The PDK used here is ASAP7 with modified .lib files: the timing, capacitance and power values were changed, while the .lef, .gds and wire RC files are unchanged. All results below are for the modified .lib, and differ from what the original PDK gives.

==> src/rtl/dff_mon_pkg.sv <==
// Shared types and constants for the DFF response monitor.
package dff_mon_pkg;

  // Run-control states of the monitor.
  typedef enum logic [1:0] {
    IDLE   = 2'd0,
    SETTLE = 2'd1,
    CHECK  = 2'd2,
    DONE   = 2'd3
  } mon_state_e;

  // Default width of every counter and index output.
  localparam int DEF_CNT_W = 16;

  // Width of the settle-delay counter (holds SETTLE_CYC, 1..255).
  localparam int SETTLE_W = 8;

endpackage

==> src/rtl/sat_counter.sv <==
// Up-counter that sticks at all-ones instead of wrapping.
module sat_counter #(
  parameter int W = 16
) (
  input  logic         clk,
  input  logic         rst,
  input  logic         clr,
  input  logic         inc,
  output logic [W-1:0] cnt
);

  // Synchronous reset/clear, then increment unless already saturated.
  always_ff @(posedge clk) begin
    // NOTE: state registers use non-blocking assignments so every flop samples pre-edge values.
    if (rst) begin
      cnt <= '0;
    end else if (clr) begin
      cnt <= '0;
    end else if (inc && (cnt != '1)) begin
      cnt <= cnt + W'(1);
    end
  end

endmodule

==> src/rtl/dff_response_monitor.sv <==
// Response-side checker for an enabled D flip-flop: tracks a one-bit
// reference model from the same D/e stimulus and compares Q/QNOT to it
// every cycle while a run is in CHECK.
module dff_response_monitor
  import dff_mon_pkg::*;
#(
  parameter int CNT_W        = DEF_CNT_W,
  parameter int SETTLE_CYC   = 1,
  parameter int STOP_ON_FAIL = 1
) (
  input  logic             clk,
  input  logic             rst,
  input  logic             D,
  input  logic             e,
  input  logic             Q,
  input  logic             QNOT,
  input  logic             start,
  input  logic             stop,
  output logic             busy,
  output logic             done,
  output logic             pass,
  output logic             fail,
  output logic [CNT_W-1:0] sample_cnt,
  output logic [CNT_W-1:0] mismatch_cnt,
  output logic [CNT_W-1:0] load_cnt,
  output logic [CNT_W-1:0] first_fail_idx
);

  localparam logic [SETTLE_W-1:0] SETTLE_LOAD = SETTLE_W'(SETTLE_CYC);
  localparam logic                HALT_ON_ERR = (STOP_ON_FAIL != 0);

  mon_state_e          state;
  mon_state_e          state_nxt;
  logic [SETTLE_W-1:0] settle_cnt;
  logic                exp_q;
  logic                run_clr;
  logic                in_check;
  logic                q_err;
  logic                c_err;
  logic                mismatch;

  // A new run may only begin from IDLE or DONE; start while busy is ignored.
  assign run_clr  = start && ((state == IDLE) || (state == DONE));
  assign in_check = (state == CHECK);
  // Q was set at the previous edge, as was exp_q, so they line up with no skew.
  assign q_err    = (Q != exp_q);
  assign c_err    = (QNOT != ~Q);
  assign mismatch = in_check && (q_err || c_err);

  // Reference flop: mirrors the DFF under test on every edge, whatever the state.
  always_ff @(posedge clk) begin
    if (rst) begin
      exp_q <= 1'b0;
    end else if (e) begin
      exp_q <= D;
    end
  end

  // State register.
  always_ff @(posedge clk) begin
    if (rst) begin
      state <= IDLE;
    end else begin
      state <= state_nxt;
    end
  end

  // Next-state logic; start beats stop in IDLE/DONE, and a mismatch in the
  // same CHECK cycle as stop is still counted before leaving.
  always_comb begin
    // NOTE: default first so no path through the case leaves state_nxt unassigned (no latch).
    state_nxt = state;
    unique case (state)
      IDLE:   if (start) state_nxt = SETTLE;
      SETTLE: begin
        if (stop) begin
          state_nxt = DONE;
        end else if (settle_cnt <= SETTLE_W'(1)) begin
          state_nxt = CHECK;
        end
      end
      CHECK:  if (stop || (mismatch && HALT_ON_ERR)) state_nxt = DONE;
      DONE:   if (start) state_nxt = SETTLE;
      default: state_nxt = IDLE;
    endcase
  end

  // Settle delay: loaded at run start, counts down while in SETTLE.
  always_ff @(posedge clk) begin
    if (rst) begin
      settle_cnt <= '0;
    end else if (run_clr) begin
      settle_cnt <= SETTLE_LOAD;
    end else if ((state == SETTLE) && (settle_cnt != '0)) begin
      settle_cnt <= settle_cnt - SETTLE_W'(1);
    end
  end

  // Sticky fail flag and index of the first failing compare in this run.
  always_ff @(posedge clk) begin
    if (rst) begin
      fail           <= 1'b0;
      first_fail_idx <= '0;
    end else if (run_clr) begin
      fail           <= 1'b0;
      first_fail_idx <= '0;
    end else if (mismatch && !fail) begin
      fail           <= 1'b1;
      first_fail_idx <= sample_cnt;
    end
  end

  sat_counter #(.W(CNT_W)) u_sample_cnt (
    .clk (clk),
    .rst (rst),
    .clr (run_clr),
    .inc (in_check),
    .cnt (sample_cnt)
  );

  sat_counter #(.W(CNT_W)) u_mismatch_cnt (
    .clk (clk),
    .rst (rst),
    .clr (run_clr),
    .inc (mismatch),
    .cnt (mismatch_cnt)
  );

  sat_counter #(.W(CNT_W)) u_load_cnt (
    .clk (clk),
    .rst (rst),
    .clr (run_clr),
    .inc (in_check && e),
    .cnt (load_cnt)
  );

  // Status decoded straight from registered state and counters.
  assign busy = (state == SETTLE) || (state == CHECK);
  assign done = (state == DONE);
  assign pass = done && (mismatch_cnt == '0) && (sample_cnt != '0);

endmodule

==> config.mk <==
export PLATFORM = asap7
export DESIGN_NAME = dff_response_monitor
export DESIGN_NICKNAME = d
export VERILOG_FILES = /design/src/rtl/dff_mon_pkg.sv /design/src/rtl/sat_counter.sv /design/src/rtl/dff_response_monitor.sv
export SDC_FILE = /design/constraint.sdc
export NUM_CORES = 1
export LEC_CHECK = 0
export ABC_AREA = 1
export BUFFER_PORTS_ARGS = -buffer_cell BUFx2_ASAP7_75t_R
export CORE_MARGIN = 1
export CORE_UTILIZATION = 54
export CORNER = TC
export CTS_BUF_LIST = BUFx4_ASAP7_75t_R
export DETAILED_ROUTE_END_ITERATION = 12
export PLACE_DENSITY = 0.83
export SYNTH_ARGS = -nofsm -noshare
export SYNTH_HDL_FRONTEND = slang
export SYNTH_SLANG_ARGS = --single-unit
export TC_NLDM_LIB_FILES = /design/modified/asap7sc7p5t_AO_RVT_TT_nldm_211120.lib /design/modified/asap7sc7p5t_INVBUF_RVT_TT_nldm_220122.lib /design/modified/asap7sc7p5t_OA_RVT_TT_nldm_211120.lib /design/modified/asap7sc7p5t_SIMPLE_RVT_TT_nldm_211120.lib /design/modified/asap7sc7p5t_SEQ_RVT_TT_nldm_220123.lib
==> constraint.sdc <==
# times in ps, capacitances in fF
create_clock -name clk -period 190 [get_ports clk]
set_input_delay 19 -clock clk [delete_from_list [all_inputs] [get_ports clk]]
set_output_delay 19 -clock clk [all_outputs]
set_load 5 [all_outputs]
==> asap7_excerpts/config.mk <==
# From asap7/config.mk (excerpt)
# A value set with ?= is a default, which the design's own settings replace.
export DONT_USE_CELLS          = *x1p*_ASAP7* *xp*_ASAP7*
export DONT_USE_CELLS          += SDF* ICG*
export MIN_ROUTING_LAYER       ?= M2
export MIN_CLK_ROUTING_LAYER   ?= M4
export MAX_ROUTING_LAYER       ?= M7
==> asap7_excerpts/tech.lef <==
# From asap7/lef/asap7_tech_1x_201209.lef (excerpt)
LAYER M1
  TYPE ROUTING ;
  DIRECTION VERTICAL ;
  PITCH 0.036 ;
  WIDTH 0.018 ;
END M1
LAYER M2
  TYPE ROUTING ;
  DIRECTION HORIZONTAL ;
  WIDTH 0.018 ;
  PITCH 0.045 0.036 ;
END M2
LAYER M3
  TYPE ROUTING ;
  DIRECTION VERTICAL ;
  PITCH 0.036 ;
  WIDTH 0.018 ;
END M3
LAYER M4
  TYPE ROUTING ;
  DIRECTION HORIZONTAL ;
  PITCH 0.048 ;
  WIDTH 0.024 ;
END M4
LAYER M5
  TYPE ROUTING ;
  DIRECTION VERTICAL ;
  PITCH 0.048 ;
  WIDTH 0.024 ;
END M5
LAYER M6
  TYPE ROUTING ;
  DIRECTION HORIZONTAL ;
  PITCH 0.064 ;
  WIDTH 0.032 ;
END M6
LAYER M7
  TYPE ROUTING ;
  DIRECTION VERTICAL ;
  PITCH 0.064 ;
  WIDTH 0.032 ;
  TYPE ROUTING ;
  DIRECTION VERTICAL ;
END M7
# From asap7/lef/asap7sc7p5t_28_R_1x_220121a.lef (excerpt)
SITE asap7sc7p5t
  CLASS CORE ;
  SIZE 0.054 BY 0.270 ;
END asap7sc7p5t
==> asap7_excerpts/setRC.tcl <==
# From asap7/setRC.tcl (excerpt)
# Resistance in kohm and capacitance in fF, per um of wire. Final timing uses extracted values instead.
set_layer_rc -layer M2 -resistance 4.62311E-02 -capacitance 1.84542E-01
set_layer_rc -layer M3 -resistance 3.63251E-02 -capacitance 1.53955E-01
set_layer_rc -layer M4 -resistance 2.03083E-02 -capacitance 1.89434E-01
set_layer_rc -layer M5 -resistance 1.93005E-02 -capacitance 1.71593E-01
set_layer_rc -layer M6 -resistance 1.18619E-02 -capacitance 1.76146E-01
set_layer_rc -layer M7 -resistance 1.25311E-02 -capacitance 1.47030E-01
set_wire_rc -signal -resistance 3.23151E-02 -capacitance 1.73323E-01
set_wire_rc -clock -resistance 5.13971E-02 -capacitance 1.44549E-01
==> asap7_excerpts/modified/cells.lib <==
/* Modified .lib (not the original ASAP7 values) */
/* An excerpt, not the whole library; the values are the modified ones that the flow read. Cells:
   for some kinds of gate, the type with the most total area after synthesis of run 1. It also
   covers part of the worst setup path after synthesis of run 1. Delay tables are given for some
   arcs of that path, cut to the rows and columns near its slews and loads. Further tables are
   examples, with their first few index points only. Units and nominal conditions, the same in each
   file, are given once. Everything else is left out. */
/* /design/modified/asap7sc7p5t_AO_RVT_TT_nldm_211120.lib (modified) */
library (asap7sc7p5t_AO_RVT_TT_nldm_211120) {
  delay_model : table_lookup;
  capacitive_load_unit (1,ff);
  leakage_power_unit : "1pW";
  time_unit : "1ps";
  voltage_unit : "1V";
  nom_voltage : 0.7;
  lu_table_template (delay_template_7x7_x1) {
    variable_1 : input_net_transition;
    variable_2 : total_output_net_capacitance;
  }
  cell (AOI21x1_ASAP7_75t_R) {
    area : 0.11664;
    leakage_power () {
      value : 73.6362;
    }
    pin (Y) {
      direction : output;
      function : "(!A1 * !B) + (!A2 * !B)";
      max_capacitance : 23.04;
      timing () {
        related_pin : "A1";
        timing_sense : negative_unate;
        timing_type : combinational;
        cell_rise (delay_template_7x7_x1) {
          index_1 ("5, 10");
          index_2 ("0.36, 0.72, 1.44");
          values ( \
            "11.0201, 13.0811, 17.041", \
            "12.7023, 14.7436, 18.7273" \
          );
        }
      }
    }
    pin (A1) {
      direction : input;
      capacitance : 0.890016;
    }
    pin (A2) {
      direction : input;
      capacitance : 0.770631;
    }
    pin (B) {
      direction : input;
      capacitance : 0.907496;
    }
  }
}
/* /design/modified/asap7sc7p5t_INVBUF_RVT_TT_nldm_220122.lib (modified) */
library (asap7sc7p5t_INVBUF_RVT_TT_nldm_211120) {
  lu_table_template (delay_template_7x7_x1) {
    variable_1 : input_net_transition;
    variable_2 : total_output_net_capacitance;
  }
  cell (BUFx3_ASAP7_75t_R) {
    area : 0.08748;
    leakage_power () {
      value : 94.1326;
    }
    pin (Y) {
      direction : output;
      function : "A";
      max_capacitance : 92.16;
    }
    pin (A) {
      direction : input;
      capacitance : 0.648478;
    }
  }
  cell (BUFx6f_ASAP7_75t_R) {
    area : 0.1458;
    pin (Y) {
      direction : output;
      function : "A";
      max_capacitance : 184.32;
      timing () {
        related_pin : "A";
        timing_sense : positive_unate;
        timing_type : combinational;
        cell_fall (delay_template_7x7_x1) {
          index_1 ("40, 80");
          index_2 ("2.88, 5.76, 11.52");
          values ( \
            "27.5464, 29.8983, 33.836", \
            "35.9343, 38.4944, 42.5964" \
          );
        }
      }
    }
    pin (A) {
      direction : input;
      capacitance : 1.23896;
    }
  }
  cell (INVx1_ASAP7_75t_R) {
    area : 0.04374;
    leakage_power () {
      value : 29.6721;
    }
    pin (Y) {
      direction : output;
      function : "!A";
      max_capacitance : 46.08;
    }
    pin (A) {
      direction : input;
      capacitance : 0.508341;
    }
  }
  cell (INVx3_ASAP7_75t_R) {
    area : 0.0729;
    pin (Y) {
      direction : output;
      function : "!A";
      max_capacitance : 92.16;
      timing () {
        related_pin : "A";
        timing_sense : negative_unate;
        timing_type : combinational;
        cell_fall (delay_template_7x7_x1) {
          index_1 ("20, 40");
          index_2 ("5.76, 11.52, 23.04");
          values ( \
            "21.4075, 30.6603, 48.3208", \
            "28.5858, 40.2665, 58.6184" \
          );
        }
      }
    }
    pin (A) {
      direction : input;
      capacitance : 1.44883;
    }
  }
}
/* /design/modified/asap7sc7p5t_OA_RVT_TT_nldm_211120.lib (modified) */
library (asap7sc7p5t_OA_RVT_TT_nldm_211120) {
  lu_table_template (delay_template_7x7_x1) {
    variable_1 : input_net_transition;
    variable_2 : total_output_net_capacitance;
  }
  cell (OAI21x1_ASAP7_75t_R) {
    area : 0.11664;
    leakage_power () {
      value : 65.84;
    }
    pin (Y) {
      direction : output;
      function : "(!A1 * !A2) + (!B)";
      max_capacitance : 46.08;
      timing () {
        related_pin : "A2";
        timing_sense : negative_unate;
        timing_type : combinational;
        cell_fall (delay_template_7x7_x1) {
          index_1 ("5, 10, 20");
          index_2 ("2.88, 5.76");
          values ( \
            "14.7227, 23.2428", \
            "16.0255, 24.5562", \
            "18.5665, 27.0965" \
          );
        }
      }
    }
    pin (A1) {
      direction : input;
      capacitance : 0.800928;
    }
    pin (A2) {
      direction : input;
      capacitance : 0.685798;
    }
    pin (B) {
      direction : input;
      capacitance : 0.900497;
    }
  }
}
/* /design/modified/asap7sc7p5t_SIMPLE_RVT_TT_nldm_211120.lib (modified) */
library (asap7sc7p5t_SIMPLE_RVT_TT_nldm_211120) {
  lu_table_template (delay_template_7x7_x1) {
    variable_1 : input_net_transition;
    variable_2 : total_output_net_capacitance;
  }
  power_lut_template (power_template_7x7_x1) {
    variable_1 : input_transition_time;
    variable_2 : total_output_net_capacitance;
  }
  cell (AND2x2_ASAP7_75t_R) {
    area : 0.08748;
    leakage_power () {
      value : 68.9016;
    }
    pin (Y) {
      direction : output;
      function : "(A * B)";
      max_capacitance : 92.16;
      timing () {
        related_pin : "A";
        timing_sense : positive_unate;
        timing_type : combinational;
        cell_rise (delay_template_7x7_x1) {
          index_1 ("5, 10");
          index_2 ("1.44, 2.88, 5.76");
          values ( \
            "20.4065, 24.1694, 30.7071", \
            "21.6785, 25.4301, 31.993" \
          );
        }
      }
    }
    pin (A) {
      direction : input;
      capacitance : 0.401161;
    }
    pin (B) {
      direction : input;
      capacitance : 0.436847;
    }
  }
  cell (NAND2x1_ASAP7_75t_R) {
    area : 0.08748;
    leakage_power () {
      value : 44.7054;
    }
    pin (Y) {
      direction : output;
      function : "(!A) + (!B)";
      max_capacitance : 46.08;
      timing () {
        related_pin : "A";
        timing_sense : negative_unate;
        timing_type : combinational;
        cell_rise (delay_template_7x7_x1) {
          index_1 ("20, 40");
          index_2 ("0.72, 1.44, 2.88");
          values ( \
            "15.9082, 18.942, 24.834", \
            "21.5448, 25.5735, 32.4667" \
          );
        }
      }
      internal_power () {
        related_pin : "B";
        rise_power (power_template_7x7_x1) {
          index_1 ("5, 10, 20");
          index_2 ("0.72, 1.44, 2.88");
          values ( \
            "0.143482, 0.14919, 0.153813", \
            "0.137838, 0.142309, 0.147482", \
            "0.132254, 0.135656, 0.14081" \
          );
        }
      }
    }
    pin (A) {
      direction : input;
      capacitance : 0.752539;
    }
    pin (B) {
      direction : input;
      capacitance : 0.752652;
    }
  }
  cell (NOR2x1_ASAP7_75t_R) {
    area : 0.08748;
    leakage_power () {
      value : 51.6996;
    }
    pin (Y) {
      direction : output;
      function : "(!A * !B)";
      max_capacitance : 46.08;
      timing () {
        related_pin : "B";
        timing_sense : negative_unate;
        timing_type : combinational;
        cell_rise (delay_template_7x7_x1) {
          index_1 ("5, 10, 20, 40");
          index_2 ("0.72, 1.44");
          values ( \
            "6.16495, 8.37218", \
            "7.28509, 9.54705", \
            "9.20843, 11.8689", \
            "11.7567, 15.3104" \
          );
        }
      }
      internal_power () {
        related_pin : "B";
        rise_power (power_template_7x7_x1) {
          index_1 ("5, 10, 20");
          index_2 ("0.72, 1.44, 2.88");
          values ( \
            "0.159657, 0.162786, 0.165034", \
            "0.154595, 0.15941, 0.160745", \
            "0.151119, 0.153685, 0.156535" \
          );
        }
      }
    }
    pin (A) {
      direction : input;
      capacitance : 0.710966;
    }
    pin (B) {
      direction : input;
      capacitance : 0.722198;
    }
  }
  cell (OR4x1_ASAP7_75t_R) {
    area : 0.10206;
    leakage_power () {
      value : 42.6369;
    }
    pin (Y) {
      direction : output;
      function : "(A) + (B) + (C) + (D)";
      max_capacitance : 46.08;
      timing () {
        related_pin : "A";
        timing_sense : positive_unate;
        timing_type : combinational;
        cell_rise (delay_template_7x7_x1) {
          index_1 ("5, 10, 20");
          index_2 ("0.72, 1.44, 2.88");
          values ( \
            "16.6007, 20.3715, 27.5338", \
            "18.6854, 22.4384, 29.6073", \
            "22.2707, 26.0259, 33.2042" \
          );
        }
      }
    }
    pin (A) {
      direction : input;
      capacitance : 0.61406;
    }
    pin (B) {
      direction : input;
      capacitance : 0.568411;
    }
    pin (C) {
      direction : input;
      capacitance : 0.56421;
    }
    pin (D) {
      direction : input;
      capacitance : 0.584249;
    }
  }
  cell (XOR2x2_ASAP7_75t_R) {
    area : 0.16038;
    leakage_power () {
      value : 110.076;
    }
    pin (Y) {
      direction : output;
      function : "(A * !B) + (!A * B)";
      max_capacitance : 92.16;
      timing () {
        related_pin : "A";
        timing_sense : positive_unate;
        timing_type : combinational;
        when : "!B";
        cell_rise (delay_template_7x7_x1) {
          index_1 ("5, 10, 20");
          index_2 ("1.44, 2.88, 5.76");
          values ( \
            "17.6939, 20.6948, 25.8377", \
            "18.6205, 21.6193, 26.7621", \
            "20.3386, 23.3234, 28.4483" \
          );
        }
      }
    }
    pin (A) {
      direction : input;
      capacitance : 0.699836;
    }
    pin (B) {
      direction : input;
      capacitance : 0.738744;
    }
  }
}
/* /design/modified/asap7sc7p5t_SEQ_RVT_TT_nldm_220123.lib (modified) */
library (asap7sc7p5t_SEQ_RVT_TT_nldm_220123) {
  lu_table_template (delay_template_7x7) {
    variable_1 : input_net_transition;
    variable_2 : total_output_net_capacitance;
  }
  power_lut_template (passive_power_template_7x1) {
    variable_1 : input_transition_time;
  }
  cell (DFFHQNx1_ASAP7_75t_R) {
    area : 0.2916;
    leakage_power () {
      value : 130.95;
    }
    pin (QN) {
      direction : output;
      function : "IQN";
      max_capacitance : 46.08;
      timing () {
        related_pin : "CLK";
        timing_sense : non_unate;
        timing_type : rising_edge;
        cell_rise (delay_template_7x7) {
          index_1 ("5, 10, 20");
          index_2 ("1.44, 2.88, 5.76");
          values ( \
            "38.8189, 44.7712, 54.7519", \
            "40.1173, 46.0709, 56.0502", \
            "42.562, 48.5149, 58.4951" \
          );
        }
      }
    }
    pin (CLK) {
      direction : input;
      capacitance : 0.441504;
      internal_power () {
        when : "(!D * !QN)";
        fall_power (passive_power_template_7x1) {
          index_1 ("5, 10");
          values ( \
            "0.470546, 0.467732" \
          );
        }
      }
    }
    pin (D) {
      direction : input;
      capacitance : 0.519704;
    }
    ff (IQN,IQNN) {
      clocked_on : "CLK";
      next_state : "!D";
    }
  }
}
(results with the modified .lib)
# [After elaboration in Yosys (flattened, before gate mapping)]
# Index checks and enable logic that the tools add are counted.
[op_classes] add_sub_neg=4 magnitude_cmp=1 n_eq_ne=11 muxes=7 bitwise_logic=1 reduce_logical=23
[op_table] cell="16-bit by 1-bit adder with 16-bit output, second input constant" n=3
[op_table] cell="16-bit inequality test, second input constant" n=3
[op_table] cell="16-bit logical NOT" n=1
[op_table] cell="16-bit nonzero test" n=1
[op_table] cell="1-bit logical AND" n=10
[op_table] cell="8-bit by 1-bit less-or-equal comparator with 1-bit output, second input constant" n=1
[op_table] cell="2-bit two-way mux" n=4
[op_table] cell="8-bit nonzero test" n=1
[op_table] cell="8-bit by 1-bit subtractor with 8-bit output, second input constant" n=1
[op_table] cell="2-bit case mux with 3 select lines" n=1
[op_table] cell="2-bit equality test, second input constant" n=2
[op_table] cell="1-bit logical OR" n=4
[op_table] cell="2-bit by 1-bit inequality test with 1-bit output, second input constant" n=2
[op_table] cell="2-bit OR reduction" n=2
[op_table] cell="3-bit inequality test, second input constant" n=1
[op_table] cell="3-bit AND reduction" n=1
[op_table] cell="2-bit by 1-bit equality test with 1-bit output, second input constant" n=1
[op_table] cell="2-bit logical NOT" n=1
[op_table] cell="1-bit two-way mux" n=2
[op_table] cell="1-bit inequality test" n=2
[op_table] cell="2-bit nonzero test" n=1
[op_table] cell="1-bit logical NOT" n=1
[op_table] cell="1-bit NOT" n=1
[word_totals] register_bits=76 in_bits=8 output_inout_bits=68 elab_cells=56

# [Depth between registers and ports, before layout]
# Gate-level depths: netlist of run 1.
[logic_depth] depth_word=7 ltp_mapped=10 ltp_nobuf=10

# [Cells and area by module]
# A second synthesis of run 1 with hierarchy kept.
[unflattened] hier_cells=653 area_unflattened_um2=82.362
[by_module_without_submodules] module="sat_counter" instances=3 cells_each=142 area_per_inst_um2=18.006 seq_area_each_um2=4.666
[by_module_without_submodules] module="dff_response_monitor" instances=1 cells_each=227 area_per_inst_um2=28.344 seq_area_each_um2=8.165

# [Worst setup path before layout of run 1]
# Ideal clock, no wire load.
[synth_timing] path_type="register to register" from="register u_sample_cnt.cnt[14]" to="register u_sample_cnt.cnt[2]" setup_ps=12.8 arrival_time_ps=194.0 required_time_ps=177.2 path_slack_ps=-16.8 path_stages_with_launch=10 n_path_buf=1 synth_period_minus_slack_ps=206.8 cell_sequence="DFFHQNx1 INVx3 NAND2x1 NOR2x1 NAND2x1 OAI21x1 BUFx6f NOR2x1 NOR2x1 NOR2x1"
[synth_between] elab_chain_len=2
[synth_rtl] item="start, declared" line="sat_counter.sv:9" rtl="output logic [W-1:0] cnt"
[synth_rtl] item="start signal, assigned" line="sat_counter.sv:20" rtl="cnt <= cnt + W'(1);"
[synth_rtl] item="16-bit inequality test" line="sat_counter.sv:19" rtl="end else if (inc && (cnt != '1)) begin"
[synth_rtl] item="1-bit logical AND" line="sat_counter.sv:19"
# Every way passes these cells.
# A chain may end at the register's enable or synchronous reset.

# [Final worst setup path of run 1]
[layout_timing] from="register state[0]" to="output pass"
[layout_between] elab_chain_len=3
[layout_rtl] item="start, declared" line="dff_response_monitor.sv:32" rtl="mon_state_e state;"
[layout_rtl] item="start signal, assigned" line="dff_response_monitor.sv:64" rtl="state <= state_nxt;"
[layout_rtl] item="2-bit equality test" line="dff_response_monitor.sv:139" rtl="assign done = (state == DONE);"
[layout_rtl] item="1-bit logical AND (2 in a row)" line="dff_response_monitor.sv:140" rtl="assign pass = done && (mismatch_cnt == '0) && (sample_cnt != '0);"
[layout_rtl] item="end, declared" line="dff_response_monitor.sv:21" rtl="output logic pass,"
# Every way passes these cells.

# [The excerpt's cells in the synthesized netlist of run 1]
[synth_cells_by_type] cell="DFFHQNx1" n=76 total_area_um2=22.162
[synth_cells_by_type] cell="NOR2x1" n=216 total_area_um2=18.896
[synth_cells_by_type] cell="NAND2x1" n=50 total_area_um2=4.374
[synth_cells_by_type] cell="OAI21x1" n=34 total_area_um2=3.966
[synth_cells_by_type] cell="INVx1" n=89 total_area_um2=3.893
[synth_cells_by_type] cell="XOR2x2" n=23 total_area_um2=3.689
[synth_cells_by_type] cell="AND2x2" n=22 total_area_um2=1.925
[synth_cells_by_type] cell="BUFx3" n=7 total_area_um2=0.612
[synth_cells_by_type] cell="AOI21x1" n=4 total_area_um2=0.467
[synth_cells_by_type] cell="BUFx6f" n=3 total_area_um2=0.437
[synth_cells_by_type] cell="INVx3" n=3 total_area_um2=0.219
[synth_cells_by_type] cell="OR4x1" n=1 total_area_um2=0.102
[synth_cells_by_type] cell="other types (14)" n=104 total_area_um2=13.982
[synth_cells_by_type] cell="total" n=632 total_area_um2=74.722

# [Worst setup path after synthesis of run 1, arc by arc]
# Ideal clock, no wire load.
[synth_path_start] path_type="register to register" launch_clock_arrival_ps=0.0
[synth_path_arcs] cell="DFFHQNx1" arc="CLK->QN" edges="rise->rise" input_transition_ps=0.0 load_cap_fF=2.99 arc_delay_ps=43.9 out_arrival_ps=43.9
[synth_path_arcs] cell="INVx3" arc="A->Y" edges="rise->fall" input_transition_ps=28.5 load_cap_fF=6.46 arc_delay_ps=25.7 out_arrival_ps=69.6
[synth_path_arcs] cell="NAND2x1" arc="A->Y" edges="fall->rise" input_transition_ps=29.7 load_cap_fF=1.59 arc_delay_ps=22.8 out_arrival_ps=92.4
[synth_path_arcs] cell="NOR2x1" arc="B->Y" edges="rise->fall" input_transition_ps=25.3 load_cap_fF=0.75 arc_delay_ps=9.6 out_arrival_ps=102.0
[synth_path_arcs] cell="NAND2x1" arc="B->Y" edges="fall->rise" input_transition_ps=10.4 load_cap_fF=1.41 arc_delay_ps=13.3 out_arrival_ps=115.3
[synth_path_arcs] cell="OAI21x1" arc="A2->Y" edges="rise->fall" input_transition_ps=19.6 load_cap_fF=5.52 arc_delay_ps=26.3 out_arrival_ps=141.6
[synth_path_arcs] cell="BUFx6f" arc="A->Y" edges="fall->fall" input_transition_ps=41.6 load_cap_fF=7.38 arc_delay_ps=31.3 out_arrival_ps=172.9
[synth_path_arcs] cell="NOR2x1" arc="B->Y" edges="fall->rise" input_transition_ps=14.3 load_cap_fF=0.72 arc_delay_ps=8.1 out_arrival_ps=181.1
[synth_path_arcs] cell="NOR2x1" arc="B->Y" edges="rise->fall" input_transition_ps=9.6 load_cap_fF=0.72 arc_delay_ps=6.7 out_arrival_ps=187.8
[synth_path_arcs] cell="NOR2x1" arc="B->Y" edges="fall->rise" input_transition_ps=8.2 load_cap_fF=0.52 arc_delay_ps=6.3 out_arrival_ps=194.0
[synth_path_end] arrival_time_ps=194.0 required_time_ps=177.2 path_slack_ps=-16.8

(results with the modified .lib)
==> flow_summary_export.csv, run 1 <==
group,metric,value,unit
status,status,"finished, violations left",
status,violations,"negative setup slack",
layout,syn2layout_area_growth,39.9,%
worst_setup_path,cp.required,171,ps
route,wl_m4,147,µm
layout,num-fill-cells,533,
layout,final_cell_mix,"NOR2x1 (209), BUFx3 (115), DFFHQNx1 (76), BUFx6f (65), INVx1 (51)",
route,drt-initial-drc-count,59,
route,drc_errors,0,
synth,syn_avg_cell_area,0.118,µm²
layout,layout-drive-gt1-share,45.2,%
synth,ys_async_sr_fraction,0,%
worst_setup_path,critical_path_class,"reg -> out",
floorplan,initial_core_util,54.9,%
layout,stdcell_area,105,µm²
timing,setup_violations,81,
place,place_area,89.6,µm²
min_path,min_path_type,"in -> reg",
floorplan,io_pins,76,
floorplan,die_area,189,µm²
route,antenna_left,0,
route,wirelength,1860,µm
place,gp_congestion,0.560,
timing,setup_ws,-63.6,ps
grt,grt_pass1_wl,2580,µm
worst_setup_path,crit_path_end_kind,"output pin",
timing,fmax,3940,MHz
timing,rsz0062_at_grt,"yes",
layout,antennaDiodeCount,0,
grt,grt_pass1_vias,5598,
synth,syn-instance-count,632,
timing,relSlewSlack,79.5,%
route,highest_layer,"M5",
clocking,clock-sinks,76,
timing,hold_viol_final,0,
floorplan,row_count,43,
route,wire_per_inst,1.97,µm
route,via_count,5954,
route,viasPerCell,6.31,
timing,worst_pin_slew,65.7,ps
synth,synth_ff_type,"DFFHQNx1",
timing,drv_slew,0,
clocking,h-tree-depth,3,
synth,synth_warnings,1,
synth,synthTopCellsByArea,"DFFHQNx1 (30%), NOR2x1 (25%), NOR3x1 (8.6%)",
synth,ys_ff_latch,76,
floorplan,coreArea,136,µm²
synth,netlist_area,74.7,µm²
clocking,insertion_delay,65,ps
floorplan,die-height,13.8,µm
grt,grt_usage,10.5,%
layout,final_common_cell,"NOR2x1",
place,dp_hpwl,1180,µm
clocking,numCtsBuffers,9,
synth,ys_seq_area_share,29.7,%
power,vdd_ir_drop_max,6.69,mV
synth,synth_top_area_share,29.7,%
power,p_per_area,11400,nW/µm²
synth,synth_fp_nets,640,
timing,clock_skew,4.52,ps
route,first_pass_iters,3,
route,wirelength_m2,624,µm
worst_setup_path,path_max_fanout,2,
clocking,cts_buffer_depth,2,
grt,overflow,0,
place,dp_slack,-12.7,ps
grt,grt_max_degree,18,
synth,yosysTopAreaCell,"DFFHQNx1",
worst_setup_path,critical_path_arrival,235,ps
clocking,cts_tree,"done",
synth,ys_types,26,
floorplan,die_w,13.8,µm
timing,min_period,254,ps
layout,nets,860,
route,wl_m3,1020,µm
clocking,clk_root_buffer_cell,"BUFx4",
clocking,clk_pin_slew,22,ps
power,power_leakage,63.3,nW
timing,period_share,133,%
worst_setup_path,start_kind,"flop",
place,io_buffers,75,
job,max_cap_violations,0,
[synth_stat cells (4+ instances only)]
master / count
AND2x2: 22
NAND2x2: 4
DFFHQNx1: 76
OAI21x1: 34
AOI21x1: 4
NAND3x1: 6
BUFx3: 7
NOR2x1: 216
XOR2x2: 23
INVx1: 89
NOR3x1: 40
NAND2x1: 50
AND4x1: 8
INVx2: 9
BUFx2: 7
NOR2x2: 15
OA21x2: 6
[metrics by stage]
step,setup TNS (ps),utilization (%),hold slack [ps],total power (W),std cells
after global placement,-193,65.9,34.3,0.000853,857
after detailed placement,-302,65.9,35.3,0.000861,857
after floorplan,-582,-,16.5,0.000770,632
after CTS,-2978,72.6,1.28,0.00114,910
final,-3957,76.9,3.81,0.00119,943
after global routing,-4525,76.9,3.05,0.00122,943
[power by group]
group | internal, W | switching [W] | total [W]
Combinational | 0.000207 | 0.000313 | 0.000520
Clock | 0.0000639 | 0.000160 | 0.000224
Sequential | 0.000426 | 0.0000176 | 0.000444
[routing by layer]
metal | vias to the layer above | GRT usage (%)
M1 | 2326 | -
M2 | 3202 | 20.1
M3 | 359 | 24.6
M4 | 67 | 2.51
M5 | 0 | 3.13
M6 | 0 | 0
M7 | - | 0
[final timing paths]
check	startpoint	endpoint	slack, ps	cells past startpoint
worst max register to register	state[0]$_SDFFE_PP0P_	settle_cnt[2]$_SDFFE_PP0P_	-61	10
worst max-delay path	state[0]$_SDFFE_PP0P_	pass	-64	6
worst min-delay path	stop	state[0]$_SDFFE_PP0P_	4	5
worst min register to register	settle_cnt[7]$_SDFFE_PP0P_	settle_cnt[7]$_SDFFE_PP0P_	50	1
[kinds of logic (layout without fill, tap and decap cells)]
group / after synthesis / count (layout) / synth area share [%]
AND/OR/NAND/NOR: 364 / 364 / 48.8
buffers and inverters: 122 / 347 / 9.23
flip-flops: 76 / 76 / 29.7
AO/OA/AOI/OAI: 45 / 45 / 6.91
XOR/XNOR: 25 / 25 / 5.37
[flip-flops by register name (all words and copies together), names as in the netlist]
name                count
first_fail_idx         16
u_load_cnt.cnt         16
u_mismatch_cnt.cnt     16
u_sample_cnt.cnt       16
settle_cnt              8
state                   2
exp_q                   1
fail                    1
[critical path, cell delays in order (launching register included)]
cell,delay [ps]
DFFHQNx1,45
BUFx3,24
NOR2x2,10
INVx2,11
OR4x1,45
NOR3x1,13
BUFx6f,21
[area by class of cell]
class / count / area, µm² / share of cell area [%]
sequential: 76 / 22.2 / 21.2
timing repair inverter: 1 / 0.146 / 0.139
tap: 86 / 2.51 / 2.40
clock buffer: 9 / 0.919 / 0.878
multi-input combinational: 434 / 46.8 / 44.8
inverter: 103 / 6.53 / 6.25
timing repair buffer: 227 / 25.1 / 24.0
clock inverter: 7 / 0.379 / 0.363
[repair_timing]
item | in CTS | in global routing
gates resized for setup | 162 | 84
hold buffers | 4 | 0
pin swaps | 4 | 4
gates cloned | 6 | 0
setup buffers | 27 | 37
hold endpoints to repair | 2 | 0
setup endpoints to repair | 97 | 119
No activity file was read; power rests on OpenSTA's default activity.
==> run 2, diff against run 1 <==
- CORE_UTILIZATION: 54 -> 55
- CTS_BUF_LIST: BUFx4_ASAP7_75t_R -> BUFx16f_ASAP7_75t_R
- PLACE_DENSITY: 0.83 -> 0.81
- clock period: 190 -> 320 ps (I/O delays scaled with it)
(results with the modified .lib)
==> run 2 against run 1 <==
Compared with the run above: combinational power decreased by 63%; critical path depth increased by 3; the run now ends clean; cell area decreased by 20%; flip-flop and latch count unchanged.
==> flow_summary_export.csv, run 2 (same netlist as run 1, synthesis figures left out) <==
group,metric,value,unit
timing,setup_ws,43.4,ps
worst_setup_path,critPathMaxStageDelay,74,ps
layout,layout-drive-gt1-share,25.1,%
min_path,min_path_type,"in -> reg",
status,status,"finished clean",
route,via_count,4841,
route,antenna_left,0,
grt,grt_pass1_wl,2160,µm
clocking,cts.repair.resized,0,
power,vdd_ir_drop_max,3.72,mV
clocking,numCtsBuffers,9,
clocking,cts_tree,"done",
layout,antennaDiodeCount,0,
timing,setup-tns-final,0,ps
clocking,cts_buffer_depth,2,
worst_setup_path,cp_slowest_cell,"INVx4",
place,io_buffers,75,
timing,rsz0062_at_grt,"no",
clocking,h-tree-depth,3,
route,drc_errors,0,
place,gp_congestion,0.552,
worst_setup_path,worst-path-stages,9,
worst_setup_path,crit_path_cell_trace,"INVx2 -> NOR2x2 -> NOR2x2 -> NAND2x2 -> AND2x4 -> INVx4 -> NOR2x1 -> INVx1 -> NOR2x1",
min_path,min_to,"state[1]$_SDFFE_PP0P_",
layout,nets,709,
layout,final_cell_mix,"NOR2x1 (216), INVx1 (93), DFFHQNx1 (76), BUFx2 (76), NAND2x1 (50)",
route,drt-initial-drc-count,77,
grt,grt_max_degree,44,
route,wl_m3,631,µm
grt,grt_usage,9.07,%
place,dp_hpwl,987,µm
layout,fin_util,63.8,%
floorplan,die-height,13.7,µm
worst_setup_path,r2r_start,"state[1]$_SDFFE_PP0P_",
worst_setup_path,start_kind,"flop",
place,dp_slack,49.2,ps
job,max_cap_violations,0,
floorplan,coreArea,132,µm²
worst_setup_path,critical_path_class,"reg -> reg",
route,wire_per_inst,1.63,µm
timing,worst_pin_slew,168,ps
worst_setup_path,cp_num_buf_inv,3,
clocking,clock-sinks,76,
min_path,whs_path_depth,3,
route,wirelength,1290,µm
worst_setup_path,r2r_cells,9,
grt,grt_pass1_vias,4859,
route,wl_m4,96,µm
worst_setup_path,critical_path_arrival,320,ps
worst_setup_path,path_max_fanout,43,
clocking,insertion_delay,49,ps
floorplan,die_w,13.7,µm
worst_setup_path,r2r_end,"u_mismatch_cnt.cnt[7]$_SDFFE_PP0P_",
timing,relSlewSlack,47.5,%
floorplan,initial_core_util,56.8,%
clocking,clk_pin_slew,10,ps
layout,syn2layout_area_growth,12.4,%
worst_setup_path,r2r_slack,43,ps
timing,clock_skew,4.33,ps
timing,fmax,3620,MHz
clocking,clk_root_buffer_cell,"BUFx16f",
floorplan,die_area,186,µm²
worst_setup_path,cp.required,363,ps
grt,overflow,0,
route,wirelength_m2,502,µm
power,p_per_area,8440,nW/µm²
timing,hold_viol_final,0,
route,first_pass_iters,3,
timing,period_share,86.4,%
floorplan,io_pins,76,
timing,min_period,277,ps
timing,drv_slew,0,
worst_setup_path,cp_top_family,"buffers and inverters",
power,power_leakage,40.0,nW
clocking,postCtsSetupRepairBufs,0,
min_path,min_from,"rst",
clocking,cts_hold_buffers,1,
route,viasPerCell,6.13,
worst_setup_path,crit_path_end_kind,"flop",
timing,setup_violations,0,
layout,final_common_cell,"NOR2x1",
floorplan,row_count,42,
-- run 2: cell types whose count changed in the layout (fill, tap and decap cells not counted), sizes merged --
cell and delta:
BUF -150, INV -1
-- run 2: stage by stage --
stage,total power (W),hold slack [ps],std cells,instance area (µm²)
floorplan,0.000451,29.5,632,74.7
global placement,0.000466,44.4,773,80.6
detailed placement,0.000469,44.8,773,80.6
CTS,0.000713,12.1,790,84.0
global route,0.000734,10.2,790,84.0
finish,0.000709,13.0,790,84.0
-- run 2: layer usage --
| metal | global-route usage (%) | vias to the layer above | share of wire (%) |
|---|---|---|---|
| M1 | - | 2026 | - |
| M2 | 19.6 | 2547 | 39 |
| M4 | 2.43 | 59 | 7.5 |
| M6 | 0 | 0 | 0 |
| M7 | 0 | - | 0 |
| M5 | 3.50 | 0 | 4.3 |
| M3 | 18.6 | 209 | 49 |
-- run 2: how the worst max path moves through the flow --
stage | from | endpoint
2_1_floorplan | u_sample_cnt.cnt[14]$_SDFFE_PP0P_ | u_sample_cnt.cnt[2]$_SDFFE_PP0P_
3_3_place_gp | state[0]$_SDFFE_PP0P_ | u_sample_cnt.cnt[7]$_SDFFE_PP0P_
3_5_place_dp | state[0]$_SDFFE_PP0P_ | u_mismatch_cnt.cnt[7]$_SDFFE_PP0P_
4_1_cts | state[1]$_SDFFE_PP0P_ | u_mismatch_cnt.cnt[7]$_SDFFE_PP0P_
5_1_grt | state[1]$_SDFFE_PP0P_ | u_mismatch_cnt.cnt[7]$_SDFFE_PP0P_
6_report | state[1]$_SDFFE_PP0P_ | u_mismatch_cnt.cnt[7]$_SDFFE_PP0P_
-- run 2: worst min-delay path, cell delays in order --
cell and delay [ps]:
BUFx2 13, BUFx2 18, NOR2x1 8
-- run 2: cell type report --
class	instances	area [µm²]
fillers	709	47.7
multi-input cells	434	45.7
flip-flops and latches	76	22.2
repair buffers	77	5.63
inverters	103	4.81
clock buffers	9	2.89
well taps	84	2.45
clock inverters	7	0.379
-- run 2: power breakdown --
group          switching, W  total, W  internal [W]
Sequential        0.0000145  0.000272      0.000258
Combinational      0.000132  0.000191     0.0000586
Clock              0.000115  0.000246      0.000131
==> run 3, diff against run 2 <==
- PLACE_DENSITY: 0.81 -> 0.78
(results with the modified .lib)
==> run 3 against run 2 <==
Compared with the run above: global-route usage is essentially flat; non-clock buffer count grew 3; clock skew shrank 0.31 ps; first-iteration DRC count shrank 5.2%; flip-flop and latch count is the same; clock power grew 7%; total power grew 2.5%; cell area grew 0.66%; sequential power is essentially flat; register-to-register slack gained 26 ps; largest power group unchanged; highest routed layer unchanged.
==> flow_summary_export.csv, run 3 (same netlist as run 1, synthesis figures left out) <==
group,metric,value,unit
timing,hold_viol_final,0,
floorplan,row_count,42,
route,first_pass_iters,4,
timing,period_share,78.2,%
route,viasPerCell,6.04,
worst_setup_path,start_kind,"flop",
clocking,clk_root_buffer_cell,"BUFx16f",
job,max_cap_violations,0,
min_path,min_from,"rst",
grt,grt_pass1_wl,2130,µm
worst_setup_path,crit_path_cell_trace,"INVx2 -> NOR2x2 -> NOR2x2 -> NAND2x2 -> AND2x4 -> BUFx3 -> OAI21x1 -> NOR2x2",
floorplan,initial_core_util,56.8,%
worst_setup_path,critical_path_class,"reg -> reg",
min_path,min_to,"state[1]$_SDFFE_PP0P_",
timing,min_period,250,ps
timing,setup_violations,0,
route,antenna_left,0,
worst_setup_path,r2r_slack,70,ps
clocking,h-tree-depth,3,
place,gp_congestion,0.528,
timing,fmax,4000,MHz
route,drt-initial-drc-count,73,
worst_setup_path,cp_common_cell,"NOR2x2",
route,wirelength,1290,µm
floorplan,die_w,13.7,µm
min_path,min_path_type,"in -> reg",
clocking,cts_buffer_depth,2,
timing,worst_pin_slew,148,ps
floorplan,coreArea,132,µm²
power,p_per_area,8600,nW/µm²
worst_setup_path,r2r_start,"state[1]$_SDFFE_PP0P_",
place,io_buffers,75,
worst_setup_path,path_max_fanout,29,
layout,final_common_cell,"NOR2x1",
layout,nets,712,
clocking,numCtsBuffers,9,
route,via_count,4788,
grt,grt_usage,9.04,%
worst_setup_path,crit_path_end_kind,"flop",
worst_setup_path,critical_path_arrival,288,ps
route,wire_per_inst,1.62,µm
worst_setup_path,cp_slowest_cell,"BUFx3",
power,vdd_ir_drop_max,3.96,mV
timing,rsz0062_at_grt,"no",
clocking,clock-sinks,76,
min_path,whs_path_depth,3,
layout,final_cell_mix,"NOR2x1 (216), INVx1 (90), DFFHQNx1 (76), BUFx2 (76), NAND2x1 (50)",
clocking,clk_pin_slew,11,ps
timing,clock_skew,4.02,ps
power,p_total,0.000727,W
status,status,"finished clean",
worst_setup_path,r2r_end,"u_mismatch_cnt.cnt[13]$_SDFFE_PP0P_",
place,dp_hpwl,1000,µm
floorplan,io_pins,76,
route,drc_errors,0,
grt,overflow,0,
worst_setup_path,critPathMaxStageDelay,54,ps
timing,relSlewSlack,53.6,%
grt,grt_max_degree,30,
timing,setup-tns-final,0,ps
power,power_leakage,40.5,nW
worst_setup_path,cp.required,358,ps
clocking,cts.repair.resized,0,
layout,layout-drive-gt1-share,25.8,%
floorplan,die_area,186,µm²
floorplan,die-height,13.7,µm
timing,drv_slew,0,
layout,syn2layout_area_growth,13.1,%
clocking,insertion_delay,50,ps
worst_setup_path,r2r_cells,8,
layout,antennaDiodeCount,0,
clocking,cts_tree,"done",
grt,grt_pass1_vias,4887,
[run 3: cell count changes in the layout (fill, tap and decap cells not counted)]
| cell | before | now |
|---|---|---|
| BUFx3 | 1 | 3 |
| BUFx6f | 0 | 1 |
| INVx1 | 93 | 90 |
| INVx2 | 10 | 9 |
| INVx3 | 5 | 3 |
| INVx4 | 2 | 5 |
| INVx5 | 0 | 3 |
[run 3: worst max path at each step]
stage	startpoint	cells after the start	end
after floorplan	u_sample_cnt.cnt[14]$_SDFFE_PP0P_	9	u_sample_cnt.cnt[2]$_SDFFE_PP0P_
after global placement	state[1]$_SDFFE_PP0P_	8	u_mismatch_cnt.cnt[1]$_SDFFE_PP0P_
after detailed placement	state[1]$_SDFFE_PP0P_	8	u_mismatch_cnt.cnt[1]$_SDFFE_PP0P_
after CTS	state[1]$_SDFFE_PP0P_	5	pass
after global routing	state[1]$_SDFFE_PP0P_	8	u_mismatch_cnt.cnt[13]$_SDFFE_PP0P_
final	state[1]$_SDFFE_PP0P_	8	u_mismatch_cnt.cnt[13]$_SDFFE_PP0P_
[run 3: worst max-delay path, delay by kind of cell (launching register included)]
family / cells / cell delay, ps
AO/OA/AOI/OAI: 1 / 29
AND/OR/NAND/NOR: 5 / 76
buffers and inverters: 2 / 72
flip-flops: 1 / 50
[run 3: power by group]
part	leakage (nW)	switching (W)	internal, W
sequential	9.51	0.0000142	0.000258
combinational	28.5	0.000132	0.0000599
clock	2.53	0.000127	0.000136
total	40.5	0.000274	0.000453
[run 3: final cells by class]
class,instances,area [µm²]
tap,84,2.45
timing repair buffer,80,5.95
sequential,76,22.2
clock buffer,9,2.89
fill,728,47.1
inverter,103,4.81
multi-input combinational,434,45.7
clock inverter,7,0.612
[run 3: through the flow]
stage                     hold WS, ps  setup slack (ps)  std cells  area (µm²)  util (%)
after floorplan                  29.5               113        632        74.7         -
after global placement           44.1              75.6        776        81.0      61.5
after detailed placement         45.1              70.4        776        81.0      61.5
after CTS                        9.93              69.6        793        84.5      64.2
after global routing             10.7              61.2        793        84.5      64.2
final                            12.4              69.8        793        84.5      64.2
[run 3: timing repair]
action | in CTS | in global routing
setup buffers | 0 | 0
hold buffers | 1 | 0
endpoints found under the hold margin | 1 | 0
[run 3: layer usage]
metal | part of all wire [%] | wire, µm | track usage [%] | vias up
M6 | 0 | 0 | 0 | 0
M5 | 4.0 | 52 | 2.90 | 0
M1 | - | - | - | 2032
M3 | 52 | 673 | 19.8 | 196
M2 | 36 | 466 | 17.5 | 2501
M4 | 7.4 | 95 | 3.61 | 59
M7 | 0 | 0 | 0 | -
